--- src/rtl/z_writeback_if.sv ---
// ALU-result and shared-bus signals for the z_writeback stage; slave is the stage, master drives it.
// Z_FLAGS_EN adds the z_zero/z_neg flag outputs.
interface z_writeback_if #(
  parameter int WIDTH  = 32,
  parameter int CTRL_W = 12
);
  logic [WIDTH-1:0]  ZHI;
  logic [WIDTH-1:0]  ZLO;
  logic [CTRL_W-1:0] ctrl;
  logic              z_valid;
  logic              z_ready;
  logic              bus_req;
  logic              bus_grant;
  logic [WIDTH-1:0]  bus_data;
  logic              rz_wr;
  logic              lo_wr;
  logic              hi_wr;
  logic              wb_done;
  logic              illegal_op;
`ifdef Z_FLAGS_EN
  logic              z_zero;
  logic              z_neg;

  modport slave (
    input  ZHI, ZLO, ctrl, z_valid, bus_grant,
    output z_ready, bus_req, bus_data, rz_wr, lo_wr, hi_wr, wb_done, illegal_op,
    output z_zero, z_neg
  );

  modport master (
    output ZHI, ZLO, ctrl, z_valid, bus_grant,
    input  z_ready, bus_req, bus_data, rz_wr, lo_wr, hi_wr, wb_done, illegal_op,
    input  z_zero, z_neg
  );
`else
  modport slave (
    input  ZHI, ZLO, ctrl, z_valid, bus_grant,
    output z_ready, bus_req, bus_data, rz_wr, lo_wr, hi_wr, wb_done, illegal_op
  );

  modport master (
    output ZHI, ZLO, ctrl, z_valid, bus_grant,
    input  z_ready, bus_req, bus_data, rz_wr, lo_wr, hi_wr, wb_done, illegal_op
  );
`endif
endinterface

--- src/rtl/z_writeback.sv ---
// Purpose: ALU write-back; drains ZHI/ZLO onto the shared bus as Rz or LO+HI beats (Z_FLAGS_EN adds z_zero/z_neg).
// Latency: first strobe 1 cycle after capture with grant held; wb_done registered one cycle after final beat.
// Backpressure: z_ready only in IDLE or on the final granted beat; each beat holds bus_data until granted.
module z_writeback #(
  parameter int WIDTH   = 32,
  parameter int CTRL_W  = 12,
  parameter int MUL_BIT = 8,
  parameter int DIV_BIT = 9
) (
  input  logic          clk,
  input  logic          clr,
  z_writeback_if.slave  zif
);

  typedef enum logic [1:0] {
    IDLE  = 2'd0,
    WR_Z  = 2'd1,
    WR_LO = 2'd2,
    WR_HI = 2'd3
  } state_t;

  typedef struct packed {
    logic [WIDTH-1:0] hi;
    logic [WIDTH-1:0] lo;
  } zpair_t;

  state_t            state;
  state_t            state_nxt;
  zpair_t            zpair;
  logic [CTRL_W-1:0] ctrl;
  logic              one_hot;
  logic              two_beat;
  logic              capture;
  logic              z_ready;
  logic              final_beat;
  logic              bus_req;
  logic [WIDTH-1:0]  bus_data;
  logic              rz_wr;
  logic              lo_wr;
  logic              hi_wr;
  logic              wb_done_q;
  logic              illegal_q;

  assign ctrl     = zif.ctrl;
  assign one_hot  = (ctrl != '0) && ((ctrl & (ctrl - CTRL_W'(1))) == '0);
  // An illegal ctrl still drains: two beats whenever a mul/div bit is present.
  assign two_beat = ctrl[MUL_BIT] | ctrl[DIV_BIT];

  always_ff @(posedge clk or negedge clr) begin
    if (!clr) begin
      state <= IDLE;
    end else begin
      state <= state_nxt;
    end
  end

  always_comb begin
    state_nxt  = state;
    bus_req    = 1'b0;
    bus_data   = '0;
    rz_wr      = 1'b0;
    lo_wr      = 1'b0;
    hi_wr      = 1'b0;
    final_beat = 1'b0;
    unique case (state)
      IDLE: begin
      end
      WR_Z: begin
        bus_req  = 1'b1;
        bus_data = zpair.lo;
        if (zif.bus_grant) begin
          rz_wr      = 1'b1;
          final_beat = 1'b1;
          state_nxt  = IDLE;
        end
      end
      WR_LO: begin
        bus_req  = 1'b1;
        bus_data = zpair.lo;
        if (zif.bus_grant) begin
          lo_wr     = 1'b1;
          state_nxt = WR_HI;
        end
      end
      WR_HI: begin
        bus_req  = 1'b1;
        bus_data = zpair.hi;
        if (zif.bus_grant) begin
          hi_wr      = 1'b1;
          final_beat = 1'b1;
          state_nxt  = IDLE;
        end
      end
      default: state_nxt = IDLE;
    endcase
    // Accepting on the final beat lets the next result follow with no bubble.
    z_ready = (state == IDLE) | final_beat;
    capture = zif.z_valid & z_ready;
    if (capture) begin
      state_nxt = two_beat ? WR_LO : WR_Z;
    end
  end

  always_ff @(posedge clk or negedge clr) begin
    if (!clr) begin
      zpair     <= '0;
      wb_done_q <= 1'b0;
      illegal_q <= 1'b0;
    end else begin
      wb_done_q <= final_beat;
      if (capture) begin
        zpair.hi <= zif.ZHI;
        zpair.lo <= zif.ZLO;
        if (!one_hot) begin
          illegal_q <= 1'b1;
        end
      end
    end
  end

`ifdef Z_FLAGS_EN
  logic z_zero_q;
  logic z_neg_q;

  always_ff @(posedge clk or negedge clr) begin
    if (!clr) begin
      z_zero_q <= 1'b0;
      z_neg_q  <= 1'b0;
    end else if (capture) begin
      z_zero_q <= (zif.ZLO == '0);
      z_neg_q  <= zif.ZLO[WIDTH-1];
    end
  end

  assign zif.z_zero = z_zero_q;
  assign zif.z_neg  = z_neg_q;
`endif

  assign zif.z_ready    = z_ready;
  assign zif.bus_req    = bus_req;
  assign zif.bus_data   = bus_data;
  assign zif.rz_wr      = rz_wr;
  assign zif.lo_wr      = lo_wr;
  assign zif.hi_wr      = hi_wr;
  assign zif.wb_done    = wb_done_q;
  assign zif.illegal_op = illegal_q;

endmodule

--- src/flat_wrapper.sv ---
// flat-port wrapper written by rule: the top's interface ports become plain ports
module z_writeback_flat 
#(
  parameter int WIDTH   = 32,
  parameter int CTRL_W  = 12,
  parameter int MUL_BIT = 8,
  parameter int DIV_BIT = 9
)
  (clk, clr, zif_ZHI, zif_ZLO, zif_ctrl, zif_z_valid, zif_bus_grant, zif_z_ready, zif_bus_req, zif_bus_data, zif_rz_wr, zif_lo_wr, zif_hi_wr, zif_wb_done, zif_illegal_op);
  z_writeback_if #(.WIDTH(WIDTH), .CTRL_W(CTRL_W)) zif_i ();
  input  logic clk;
  input  logic clr;
  input wire logic [$bits(zif_i.ZHI)-1:0] zif_ZHI;
  input wire logic [$bits(zif_i.ZLO)-1:0] zif_ZLO;
  input wire logic [$bits(zif_i.ctrl)-1:0] zif_ctrl;
  input wire logic [$bits(zif_i.z_valid)-1:0] zif_z_valid;
  input wire logic [$bits(zif_i.bus_grant)-1:0] zif_bus_grant;
  output wire logic [$bits(zif_i.z_ready)-1:0] zif_z_ready;
  output wire logic [$bits(zif_i.bus_req)-1:0] zif_bus_req;
  output wire logic [$bits(zif_i.bus_data)-1:0] zif_bus_data;
  output wire logic [$bits(zif_i.rz_wr)-1:0] zif_rz_wr;
  output wire logic [$bits(zif_i.lo_wr)-1:0] zif_lo_wr;
  output wire logic [$bits(zif_i.hi_wr)-1:0] zif_hi_wr;
  output wire logic [$bits(zif_i.wb_done)-1:0] zif_wb_done;
  output wire logic [$bits(zif_i.illegal_op)-1:0] zif_illegal_op;
  assign zif_i.ZHI = zif_ZHI;
  assign zif_i.ZLO = zif_ZLO;
  assign zif_i.ctrl = zif_ctrl;
  assign zif_i.z_valid = zif_z_valid;
  assign zif_i.bus_grant = zif_bus_grant;
  assign zif_z_ready = zif_i.z_ready;
  assign zif_bus_req = zif_i.bus_req;
  assign zif_bus_data = zif_i.bus_data;
  assign zif_rz_wr = zif_i.rz_wr;
  assign zif_lo_wr = zif_i.lo_wr;
  assign zif_hi_wr = zif_i.hi_wr;
  assign zif_wb_done = zif_i.wb_done;
  assign zif_illegal_op = zif_i.illegal_op;
  z_writeback #(.WIDTH(WIDTH), .CTRL_W(CTRL_W), .MUL_BIT(MUL_BIT), .DIV_BIT(DIV_BIT)) u_core (.clk(clk), .clr(clr), .zif(zif_i));
endmodule
--- config.mk ---
export PLATFORM = asap7
export DESIGN_NAME = z_writeback_flat
export DESIGN_NICKNAME = d
export VERILOG_FILES = /design/src/rtl/z_writeback_if.sv /design/src/rtl/z_writeback.sv /design/src/flat_wrapper.sv
export SDC_FILE = /design/constraint.sdc
export NUM_CORES = 1
export LEC_CHECK = 0
export CORE_ASPECT_RATIO = 0.6
export CORE_MARGIN = 2.5
export CORE_UTILIZATION = 30
export CORNER = WC
export DETAILED_ROUTE_END_ITERATION = 16
export DONT_BUFFER_PORTS = 1
export MAX_ROUTING_LAYER = M5
export SYNTH_ARGS = -nofsm -noshare
export SYNTH_HDL_FRONTEND = slang
export SYNTH_SLANG_ARGS = --single-unit
--- constraint.sdc ---
# times in ps, capacitances in fF
create_clock -name clk -period 554 [get_ports clk]
set_input_delay 110.8 -clock clk [delete_from_list [all_inputs] [get_ports clk]]
set_output_delay 110.8 -clock clk [all_outputs]
set_load 0.5 [all_outputs]
# Word level (Yosys, flattened, before mapping)
# Cells that the tools add are included.
dict set report totals {
  reg_bits 68
  input_bits 80
  output_inout_bits 39
  word_cells 38
}
dict set report classes {
  n_addsub 1
  n_eq_ne 5
  muxes 12
  bitwise_logic 5
  reduce_logical 10
}
# operator n
set op_table {}
lappend op_table {{one-hot mux 32 bit (2 select lines)} 1}
lappend op_table {{AND 12 bit} 1}
lappend op_table {{zero test 12 bit} 1}
lappend op_table {{nonzero test 12 bit} 1}
lappend op_table {{subtractor 12 x 1 -> 12 bit, second input constant} 1}
lappend op_table {{two-way mux 2 bit} 4}
lappend op_table {{two-way mux 1 bit} 6}
lappend op_table {{equality test 2 bit, second input constant} 2}
lappend op_table {{one-hot mux 2 bit (2 select lines)} 1}
lappend op_table {{OR reduction 2 bit} 2}
lappend op_table {{inequality test 3 x 1 -> 1 bit, second input constant} 1}
lappend op_table {{inequality test 3 x 2 -> 1 bit, second input constant} 1}
lappend op_table {{AND reduction 3 bit} 1}
lappend op_table {{nonzero test 3 bit} 1}
lappend op_table {{OR reduction 3 bit} 1}
lappend op_table {{equality test 2 x 1 -> 1 bit, second input constant} 1}
lappend op_table {{zero test 2 bit} 1}
lappend op_table {{OR 1 bit} 2}
lappend op_table {{AND reduction 2 bit} 1}
lappend op_table {{AND 1 bit} 1}
lappend op_table {{logical AND 1 bit} 1}
lappend op_table {{NOT 1 bit} 1}

# Longest topological paths before layout
# Gate-level depths: netlist of run 1.
dict set report logic_depth {
  ltp_word 7
  ltp_mapped 8
  mapped_depth_nobuf 5
}

# Worst setup path after synthesis of run 1
# OpenSTA, ideal clock, no wires.
dict set report synth_path {
  kind {flip-flop to output port}
  start {register u_core.state[0]}
  end {output port zif_bus_data[29]}
  t_arrival_ps 320.4
  required_time_ps 443.2
  path_slack_ps 122.8
  stages_incl_launch_ff 6
  path_buffers 3
  path_cell_list {DFFASRHQNx1 -> BUFx6f -> BUFx2 -> BUFx2 -> OA211x2 -> AO21x1}
}
dict set report synth_between {
  elab_chain_cells 3
  word_cells_on_any_way 5
  classes_between {eq/ne: 3; mux: 1; reduce/logical: 1}
}
# item line
set synth_lines {}
lappend synth_lines {{from (decl)} z_writeback.sv:27} ;# state_t state;
lappend synth_lines {{from (signal assigned)} z_writeback.sv:53} ;# state <= state_nxt;
lappend synth_lines {{equality test 2 x 1 -> 1 bit / equality test 2 bit (equally long branches)} z_writeback.sv:65} ;# unique case (state)
lappend synth_lines {{OR reduction 2 bit (no source line)} n/a}
lappend synth_lines {{one-hot mux 32 bit (2 select lines) (*)} z_writeback.sv:65}
lappend synth_lines {{to (decl)} flat_wrapper.sv:20} ;# output wire logic [$bits(zif_i.bus_data)-1:0] zif_bus_data;
# Every way passes the cells marked *; elsewhere a longest branch is shown, timed or not.

# Worst setup path in the final report of run 1
dict set report layout_path {
  start {register u_core.state[0]}
  end {output port zif_bus_data[23]}
}
# The elaborated chain is that of the path after synthesis.

==> flow_results.org, run 1 <==
** Synth
- Fraction of registers with async set/reset :: 1.00
- For this run, the number of Yosys warnings is 1.
- Area share of the leading cell type in the synthesized netlist :: 0.455
- Yosys reg bits :: 68
- Cell types occupying the most area after synthesis :: DFFASRHQNx1_ASAP7_75t_R, NOR2x1_ASAP7_75t_R, AO21x1_ASAP7_75t_R, AO21x2_ASAP7_75t_R, OA211x2_ASAP7_75t_R
- In the post-synthesis netlist, the cell with the most instances is DFFASRHQNx1_ASAP7_75t_R.
- The synthesized netlist contains 30 unique library cells.
- Post-synthesis area per instance :: 0.141 um^2
- Most numerous cell types in the synthesized netlist :: DFFASRHQNx1_ASAP7_75t_R, NOR2x1_ASAP7_75t_R, AO21x1_ASAP7_75t_R
- Cell area after synthesis :: 56.7 um^2
- Post-synthesis sequential area ratio :: 0.455
- The most used flip-flop cell after synthesis is DFFASRHQNx1_ASAP7_75t_R.
- Synthesis produced 401 cells.
- The biggest area contributor in the post-synthesis netlist is DFFASRHQNx1_ASAP7_75t_R.

** Layout
- Final net count :: 541
- The repair_antennas step left the layout with diodes totalling 0.
- The count of cells in the finished layout, fillers not included, comes to 542.
- After filler insertion, the fill cell instance count of the layout stands at 860.
- Synth-to-layout area growth :: 8.84%
- Of the cells placed in the final design, the portion with a size suffix greater than 1 is 0.242.

** Routing
- Once detail routing completed, the nets flagged for antenna violations numbered 0.
- The first detailed-routing pass ran for 4 iterations.
- Ratio of routed vias to standard cells :: 7.31
- The final route contains 3962 vias.
- Final routed DRC violation total :: 0
- For this block, the initial DRC count from the detailed router was 127.
- Total wirelength of the detailed-routed design :: 1500 um
- Routed len/inst :: 2.77 um

** Critical path
- Arr. time, crit path :: 422 ps
- For flop-to-flop paths, the worst setup slack is 116 ps.
- STA classifies the critical path startpoint as a flip-flop.
- Worst reg2reg endpoint :: u_core.zpair[5]
- R2r startpoint :: u_core.state[0]
- By startpoint and endpoint, the worst setup path is classified as reg2out.
- Worst Path Max Fanout :: 63
- Data on the critical path is required at its endpoint by 443 ps.
- Launching element of the worst setup path :: u_core.state[0]
- The worst setup path is captured at an output pin.
- Worst r2r path cells :: 7

** CTS
- TritonCTS built the clock tree.
- In this run the deepest clock path goes through 2 buffers.
- The clock reaches the later pin of the worst-skew pair after ~90 ps.
- The clock drives 68 sinks.
- Number of levels in the clock H-tree :: 3
- Clock buffers created by TritonCTS :: 9
- In this run the clock root is driven by a BUFx4_ASAP7_75t_R.
- Clock-pin slew was measured on the worst setup and hold paths at between 30 and 40 ps.

** Worst hold path
- Counting instances, the worst hold path has a depth of 2.
- The worst hold path begins at zif_z_valid.
- Path type of the worst min-delay path :: in2reg
- The path with the worst hold slack has its endpoint at u_core.state[1].

** Outcome
- Run status :: complete, no violations

** STA
- The routed design could run at a clock period as short as 533 ps.
- Measured against its own limit, the worst slew margin works out to 0.480.
- Hold is met by 20.6 ps.
- The number of endpoints with negative hold slack in the final report was 0.
- Maximum clock frequency :: 1.88 GHz
- In the final timing run, aggregate negative setup slack is 0 ps.
- Setup repair after global routing left no endpoint under its margin.
- Setup violations remaining at the end of the flow were counted as 0.
- Worst Tran Pin Value :: 166 ps
- Clock skew on the completed layout was measured at 4.93 ps.
- Share of the cycle needed by the critical path after routing :: 0.962
- Max-slew violation total from the final report :: 0

** Pwr
- VDD IR max :: 0.00248 V
- Summed over all cells, the static leakage comes to 0.525 uW.
- Dividing total power by cell area gives a power density of 10400 mW/mm^2.

** Floorplanning
- Die outline area :: approximately 360 um^2
- For this configuration, the core starts out at a cell density of 0.313.
- Row generation in the floorplan step produced 38 rows.
- The region available for standard cell placement spans 181 um^2.
- X dimension of the die :: about 23 um
- Die Height :: 15.6 um
- Count of boundary I/O pins :: 119

** GRT
- Total routing usage reported by global routing :: 0.0650
- The first global-routing pass estimated 2160 um of wire.
- Largest net degree at the start of global routing :: 69
- The total overflow left after global routing is 0.
- Number of global-route vias before repair :: 3539

** Placement
- Routability-driven placement finished with a final weighted congestion of 0.595.
- Number of placed cells counting well taps :: 523
- Number of I/O port buffers :: 0
- HPWL reported at the end of detailed placement :: between 1000 and 1500 um

** Run
- Max-cap violations in this run came to 0.
[metrics by stage]
| stage | instance area [um^2] | power, uW | worst slack [ps] | utilization |
|---|---|---|---|---|
| floorplan | 59.6 | 534 | 123 | - |
| global placement | 59.6 | 558 | 115 | 0.329 |
| detailed placement | 59.6 | 563 | 106 | 0.329 |
| CTS | 61.5 | 645 | 4.36 | 0.340 |
| global route | 61.7 | 671 | 5.61 | 0.341 |
| finish | 61.7 | 641 | 21.1 | 0.341 |
[repair_timing]
item	CTS	global route
pin swaps	0	0
hold buffers	1	0
setup buffers	0	2
setup endpoints to repair	4	16
endpoints found under the hold margin	68	0
cloned	0	0
[area by class of cell]
type	count	area [um^2]	share of cell area
Sequential cell	68	25.8	0.418
Tie cell	68	2.97	0.0482
Tap cell	76	2.22	0.0359
Clock inverter	5	0.408	0.00661
Timing Repair Buffer	14	1.47	0.0239
Inverter	30	1.34	0.0217
Clock buffer	11	1.30	0.0210
Multi-Input combinational cell	270	26.2	0.425
[registers in the layout (all words and copies together), names as in the netlist]
name / count
u_core.zif.illegal_op: 1
u_core.zpair: 64
u_core.state: 2
u_core.zif.wb_done: 1
[worst max-delay path by stage]
stage	to	slack [ps]	cells past startpoint
detailed placement	zif_bus_data[14]	106	4
global route	zif_bus_data[27]	6	4
global placement	zif_bus_data[14]	115	4
finish	zif_bus_data[23]	21	4
floorplan	zif_bus_data[29]	123	5
CTS	zif_bus_data[14]	4	4
[layer usage]
metal	track usage	up-vias	wire (um)
M6	-	0	0
M7	-	-	0
M2	0.102	2174	539
M4	0.0398	72	247
M3	0.0841	308	604
M5	0.0227	0	108
M1	-	1408	-
[worst max-delay path, cell delays in order (launching register included)]
cell and delay (ps):
DFFASRHQNx1_ASAP7_75t_R 108, BUFx12_ASAP7_75t_R 68, NAND2x1_ASAP7_75t_R 24, OA211x2_ASAP7_75t_R 58
AO21x1_ASAP7_75t_R 37
[cells in the final DEF, fill, tap and decap left out, drive strengths merged]
cell type	count
BUF	25
AND4	1
MAJ	1
OR3	4
OA222	1
OAI22	9
AO21	90
OR4	4
AND2	3
AND3	26
XOR2	1
OR2	3
TIEHI	68
OA211	25
AOI21	2
AOI22	1
OAI21	2
NOR2	65
OA21	4
DFFASRHQN	68
NAND2	27
INV	35
XNOR2	1
[cells by family (layout without fill, tap and decap cells)]
logic type	count (synthesis)	after routing	synth area share
compound gates	134	134	0.245
xor+xnor	2	2	0.00566
fa+ha+maj	1	1	0.00231
buf+inv	62	60	0.0823
flops	68	68	0.455
other cells	1	68	0.000771
simple gates	133	133	0.210
[where the power goes]
group | switching, uW | internal (uW) | total (uW)
clock | 43.1 | 36.9 | 80.0
combinational | 159 | 164 | 323
sequential | 46.6 | 191 | 238
total | 248 | 392 | 641
(Power assumes the default switching activity.)
==> inputs of run 2 (changes only) <==
--- a/config.mk
+++ b/config.mk
@@ -11,7 +11,6 @@
 export CORNER = WC
 export DETAILED_ROUTE_END_ITERATION = 16
 export DONT_BUFFER_PORTS = 1
-export MAX_ROUTING_LAYER = M5
 export SYNTH_ARGS = -nofsm -noshare
 export SYNTH_HDL_FRONTEND = slang
 export SYNTH_SLANG_ARGS = --single-unit
==> run 2 against run 1 <==
Effect of this change: non-clock buffer count fell by 2; core utilization is 0.16 points lower; sequential power about the same; total power is 1.0% lower; clock power decreased by 4.8%; clock skew up 0.66 ps; register-to-register slack gained 21 ps; setup slack lost 12 ps; global-route usage down 1.5 points; first-iteration DRC count is 20% lower; highest routed layer unchanged; die area unchanged; design area down 0.47%.
==> flow_results.org, run 2 (synthesis results as in run 1) <==
** Critical path
- In this run the worst path has a maximum fanout of 63.
- STA classifies the critical path startpoint as a flip-flop.
- Data required, critical path :: 443 ps
- Critical Path Sink Type :: output pin
- Arr. time, crit path :: 434 ps
- By startpoint and endpoint, the worst setup path is classified as reg2out.
- R2R Setup Slk :: 136 ps

** Pwr
- Total Power :: approximately 630 uW
- Dividing total power by cell area gives a power density of 10300 mW/mm^2.
- Reported leakage power :: 0.521 uW
- VDD IR max :: 0.00248 V

** CTS
- TritonCTS clock tree :: done
- Post-CTS clock slew at the launch and capture registers of the worst setup and hold paths :: approximately 34 ps
- Count of clock tree sinks :: 68
- Clock latency on the worst-skew pair, taken at its later pin, is 93 ps.
- In this run, CTS created clock tree buffers numbering 9.
- Root buf cell :: BUFx4_ASAP7_75t_R
- Number of buffers on the longest clock path :: 2
- Number of levels in the clock H-tree :: 3

** Placement
- The count of buffers added on input and output ports is 0.
- The placed instances occupy a cell area of 59.6 um^2.
- Worst slack at placement :: between 100 and 150 ps
- Final weighted congestion in routability-driven placement :: 0.545
- HPWL reported at the end of detailed placement :: ~1100 um

** STA
- Min Tclk post-route :: between 500 and 600 ps
- Clock skew after layout :: between 5 and 6 ps
- Final setup fails :: 0
- Worst setup margin :: about 9.2 ps
- Setup repair after global routing missed its margin :: yes
- Final Hold Viols :: 0
- Worst Tran Pin Value :: 168 ps
- Derived from the worst setup path, the maximum achievable clock frequency is ~1.8 GHz.
- Max-slew violation total from the final report :: 0
- Of the available clock period, the critical path in the final layout requires 0.983.
- In this run the tightest slew margin relative to its limit is 0.475.

** Layout
- Antenna diode count :: 0
- Leading cell types in the layout, fill and taps excluded :: DFFASRHQNx1_ASAP7_75t_R, TIEHIx1_ASAP7_75t_R, NOR2x1_ASAP7_75t_R
- Largest Register :: u_core.zpair
- Max reg flops :: 64
- From synthesis to final layout, the design area changed by 8.33%.
- The largest registers in the layout are u_core.zpair x64, u_core.state x2.
- With fillers left out, the area of the finished cells amounts to 61.4 um^2.
- Final net count :: 539
- After filler insertion, the fill cell instance count of the layout stands at 885.
- In the final layout, the share of cells above drive strength 1 is 0.238.

** Floorplanning
- In this run the count of I/O pins placed on the die edge is between 100 and 150.
- The die is 22.7 um wide.
- The floorplan step defined a die boundary enclosing about 360 um^2.
- Row count :: 38
- Die Height :: 15.6 um
- The total area inside the core boundary comes to approximately 180 um^2.
- The initial utilization of the core area, before any placement, comes to 0.313.

** GRT
- Across every metal layer, demand over resource in global routing totals 0.0499.
- Largest net degree at the start of global routing :: 69
- The first global-routing pass estimated 2130 um of wire.
- The via count of the first global-routing pass is 3520.
- Global-route congestion overflow total :: 0

** Routing
- In this run the remaining antenna-violating nets after routing total 0.
- For this run, design rule violations remaining after detail routing come to 0.
- Vias after detailed routing :: 3912
- The first routing iteration left 102 violations.
- Routed len/inst :: 2.77 um
- In the routed layout, each cell is associated on average with a via count of 7.26.
- Pre-antenna DRT Iters :: 4
- The final layout contains routed wiring with a total length of 1490 um.

** Run
- MaxCap Viol Count :: 0

** Outcome
- Run status :: complete, no violations

** Worst hold path
- Path type of the worst min-delay path :: in2reg
-- run 2: cell count changes in the layout (fill, tap and decap cells not counted), sizes merged --
cell | previous run | this run
BUF | 25 | 22
-- run 2: area by class of cell --
cell class | instances | area [um^2] | area share
multi-input cells | 270 | 26.2 | 0.427
flip-flops and latches | 68 | 25.8 | 0.420
tie cells | 68 | 2.97 | 0.0484
well taps | 76 | 2.22 | 0.0361
inverters | 30 | 1.34 | 0.0218
repair buffers | 12 | 1.33 | 0.0216
clock buffers | 10 | 1.12 | 0.0183
clock inverters | 5 | 0.437 | 0.00712
-- run 2: per-stage QoR --
step	TNS, ps	hold WS [ps]	util	instances
2_1_floorplan	0	82.6	-	468
3_5_place_dp	0	85.9	0.329	523
5_1_grt	-28.0	8.06	0.339	539
3_3_place_gp	0	85.9	0.329	523
6_report	0	15.9	0.339	539
4_1_cts	0	12.8	0.339	539
-- run 2: power by group --
| part | switching, uW | internal (uW) |
|---|---|---|
| registers | 46.3 | 191 |
| clock network | 43.7 | 32.5 |
| logic | 158 | 162 |
| total | 248 | 386 |
-- run 2: path summary, 6_finish.rpt --
path | startpoint | endpoint | depth (start not counted)
worst min register to register | u_core.zif.illegal_op | u_core.zif.illegal_op | 1
max in group asynchronous | clr | u_core.zpair[6] | 1
worst max-delay path | u_core.state[0] | zif_bus_data[17] | 4
worst max register to register | u_core.state[0] | u_core.zpair[6] | 6
worst min-delay path | zif_z_valid | u_core.state[1] | 2
min in group asynchronous | clr | u_core.zpair[52] | 1
-- run 2: repair_timing --
action / in CTS / in global routing
endpoints found under the hold margin: 68 / 0
hold buffers: 1 / 0
setup buffers: 0 / 0
setup endpoints to repair: 5 / 17
pin swaps: 0 / 0
-- run 2: layer usage --
metal	GRT usage	up-vias	wire [um]
M6	0	0	0
M1	-	1403	-
M3	0.0766	312	567
M5	0.0252	0	125
M4	0.0479	70	264
M7	0	-	0
M2	0.101	2127	536
-- run 2: worst max-delay path, stage by stage (launching register included) --
cell                     delay, ps
DFFASRHQNx1_ASAP7_75t_R        116
BUFx12_ASAP7_75t_R              78
NAND2x1_ASAP7_75t_R             25
OA211x2_ASAP7_75t_R             59
AO21x1_ASAP7_75t_R              37
==> inputs of run 3 (changes only) <==
--- a/config.mk
+++ b/config.mk
@@ -11,6 +11,8 @@
 export CORNER = WC
 export DETAILED_ROUTE_END_ITERATION = 16
 export DONT_BUFFER_PORTS = 1
+export REMOVE_ABC_BUFFERS = 1
+export SKIP_CTS_REPAIR_TIMING = 1
 export SYNTH_ARGS = -nofsm -noshare
 export SYNTH_HDL_FRONTEND = slang
 export SYNTH_SLANG_ARGS = --single-unit
==> constraint.sdc (replaced) <==
# times in ps, capacitances in fF
create_clock -name clk -period 680 [get_ports clk]
set_input_delay 136 -clock clk [delete_from_list [all_inputs] [get_ports clk]]
set_output_delay 136 -clock clk [all_outputs]
set_load 0.5 [all_outputs]
==> run 3 against run 2 <==
Effect of this change: flip-flop and latch count did not move; register-to-register slack gained 5 ps; clock power is 15% lower; die area is the same; count of clock-buffer cells in the layout stayed put; critical path type unchanged; worst hold slack got worse by 7.1 ps; sequential share of layout area grew 0.21 points; non-clock buffer count fell by 1; critical endpoint is now zif_bus_data[16]; setup slack better by 32 ps; global-route usage fell by 0.11 points; first-iteration DRC count increased by 37%.
==> flow_results.org, run 3 (synthesis results as in run 1) <==
** Floorplanning
- Die outline area :: between 300 and 400 um^2
- X dimension of the die :: 22.7 um
- Effective utilization at floorplan :: 0.313
- Count of boundary I/O pins :: between 100 and 150
- Placeable core area :: 181 um^2
- Row count :: 38
- Die Height :: 15.6 um

** Pwr
- Power density over the cells :: 8450 mW/mm^2
- VDD sags by at most 0.00146 V.
- Reported leakage power :: 0.510 uW
- Total Power :: 517 uW

** Layout
- The register with the most flip-flops in the layout has 64 of them.
- Leading registers by flop count :: u_core.zpair x64, u_core.state x2
- Share of final-layout standard cells stronger than drive strength 1 :: 0.235
- Leading cell types in the layout, fill and taps excluded :: DFFASRHQNx1_ASAP7_75t_R, TIEHIx1_ASAP7_75t_R, NOR2x1_ASAP7_75t_R
- Fill cell count :: 840
- Synth-to-layout area growth :: 7.79%
- 0 antenna diodes ended up in the layout.
- Largest Register :: u_core.zpair
- In the final design database the tool counted ~540 nets.

** Routing
- The detailed router finished its first iteration with 140 violations.
- Routed length on M4 :: 234 um
- After detailed routing, the number of remaining DRC violations is 0.
- Ratio of routed vias to standard cells :: 7.37
- Routed len/inst :: approximately 2.8 um
- Detail Route M3 WL :: 556 um
- Pre-antenna DRT Iters :: 4
- Post-DRT Antenna Nets :: 0
- Wl on M2 :: 557 um
- Total wirelength of the detailed-routed design :: 1480 um
- Vias after detailed routing :: 3971

** Placement
- Final weighted congestion in routability-driven placement :: 0.555
- The HPWL after detailed placement is 1110 um.
- Input and output buffers added on the ports amount to 0.

** CTS
- Clock buffers created by TritonCTS :: 9
- Count of clock tree sinks :: 68
- The clock passes through at most 2 buffers.
- Root buf cell :: BUFx4_ASAP7_75t_R
- TritonCTS clock tree :: done
- Clock latency on the worst-skew pair :: 92 ps
- The H-tree was split into 3 levels.
- After clock tree synthesis, the clock-pin slew on the worst setup and hold paths is 36 ps.

** Critical path
- Family with the most delay on the worst path :: buffers and inverters
- The critical path contains buffers and inverters numbering 2 combined.
- Data required, critical path :: 544 ps
- The worst setup path is captured at an output pin.
- The critical path in this run is classified as reg2out.
- R2R Setup Slk :: 142 ps
- The largest individual stage delay along the critical path comes from the cell DFFASRHQNx1_ASAP7_75t_R.
- Delay of the slowest critical-path stage :: 139 ps
- Critical Path, Cell by Cell :: INVx1, BUFx2, OA211x2, AO21x1
- In this run the worst path has a maximum fanout of 18.
- Data on the critical path arrives at its endpoint at around 500 ps.
- Element type at the critical path start :: flip-flop

** STA
- At the pin with the least slew margin, the transition time is 230 ps.
- In the finished design, the share of the clock period the worst path needs comes to 0.940.
- Clock skew after layout :: 5.68 ps
- Setup TNS :: 0 ps
- Max-slew violation total from the final report :: 0
- Setup violations remaining at the end of the flow were counted as 0.
- Max-Slew Margin vs Limit :: 0.281
- The number of endpoints with negative hold slack in the final report is 0.
- For this run, the top clock speed supported by timing is 1.56 GHz.
- Setup repair after global routing missed its margin :: no
- Min Tclk post-route :: 639 ps

** GRT
- After global routing the overflow that remains totals 0.
- Total routing usage reported by global routing :: 0.0488
- Largest net degree at the start of global routing :: 69
- The via count of the first global-routing pass is 3572.
- Wire length of the first global-routing pass :: 2130 um

** Outcome
- Run status :: complete, no violations

** Run
- Across the run, the number of max-cap violations was 0.

** Worst hold path
- The path class of the tightest hold or removal check is in2async.
==> run 3: cell count changes in the layout (fill, tap and decap cells not counted), sizes merged <==
cell,change
BUF,-1
INV,+1
==> run 3: power by group <==
group | switching, uW | internal [uW]
combinational | 126 | 131
clock | 37.3 | 27.5
sequential | 38.3 | 156
total | 202 | 314
==> run 3: area by class of cell <==
class / instances / area, um^2 / area share
Clock buffer: 10 / 1.12 / 0.0184
Clock inverter: 6 / 0.569 / 0.00930
Inverter: 30 / 1.33 / 0.0217
Multi-Input combinational cell: 270 / 26.2 / 0.429
Sequential cell: 68 / 25.8 / 0.422
Tap cell: 76 / 2.22 / 0.0363
Tie cell: 68 / 2.97 / 0.0487
Timing Repair Buffer: 11 / 0.904 / 0.0148
==> run 3: path summary, 6_finish.rpt <==
| kind | end | from | cells past startpoint |
|---|---|---|---|
| worst max-delay path | zif_bus_data[16] | u_core.state[1] | 4 |
| worst min-delay path | u_core.zpair[2] | clr | 0 |
| worst max register to register | u_core.zpair[33] | u_core.state[1] | 6 |
| worst min register to register | u_core.zif.illegal_op | u_core.zif.illegal_op | 1 |
| max in group asynchronous | u_core.zpair[41] | clr | 1 |
| min in group clk | u_core.zpair[11] | zif_ZLO[11] | 1 |
==> run 3: worst register-to-register path, delay by kind of cell, from the launching register on <==
family,cells,stage delay [ps]
simple gates,3,170
flops,1,142
buf+inv,1,105
compound gates,2,94
==> run 3: routing by layer <==
metal / vias up / global-route usage / part of all wire
M7: - / 0 / 0
M6: 0 / 0 / 0
M5: 0 / 0.0284 / 0.092
M4: 79 / 0.0409 / 0.16
M3: 324 / 0.0733 / 0.37
M2: 2166 / 0.103 / 0.38
M1: 1402 / - / -
==> run 3: per-stage QoR <==
step	instance area, um^2	worst slack (ps)	std cells	util	hold slack (ps)
final	61.1	40.8	539	0.337	8.86
after global placement	59.3	155	521	0.327	91.2
after detailed placement	59.3	149	521	0.327	90.9
after CTS	61.0	38.6	537	0.337	3.14
after floorplan	56.3	-308	436	-	84.5
after global routing	61.1	16.2	539	0.337	0.873
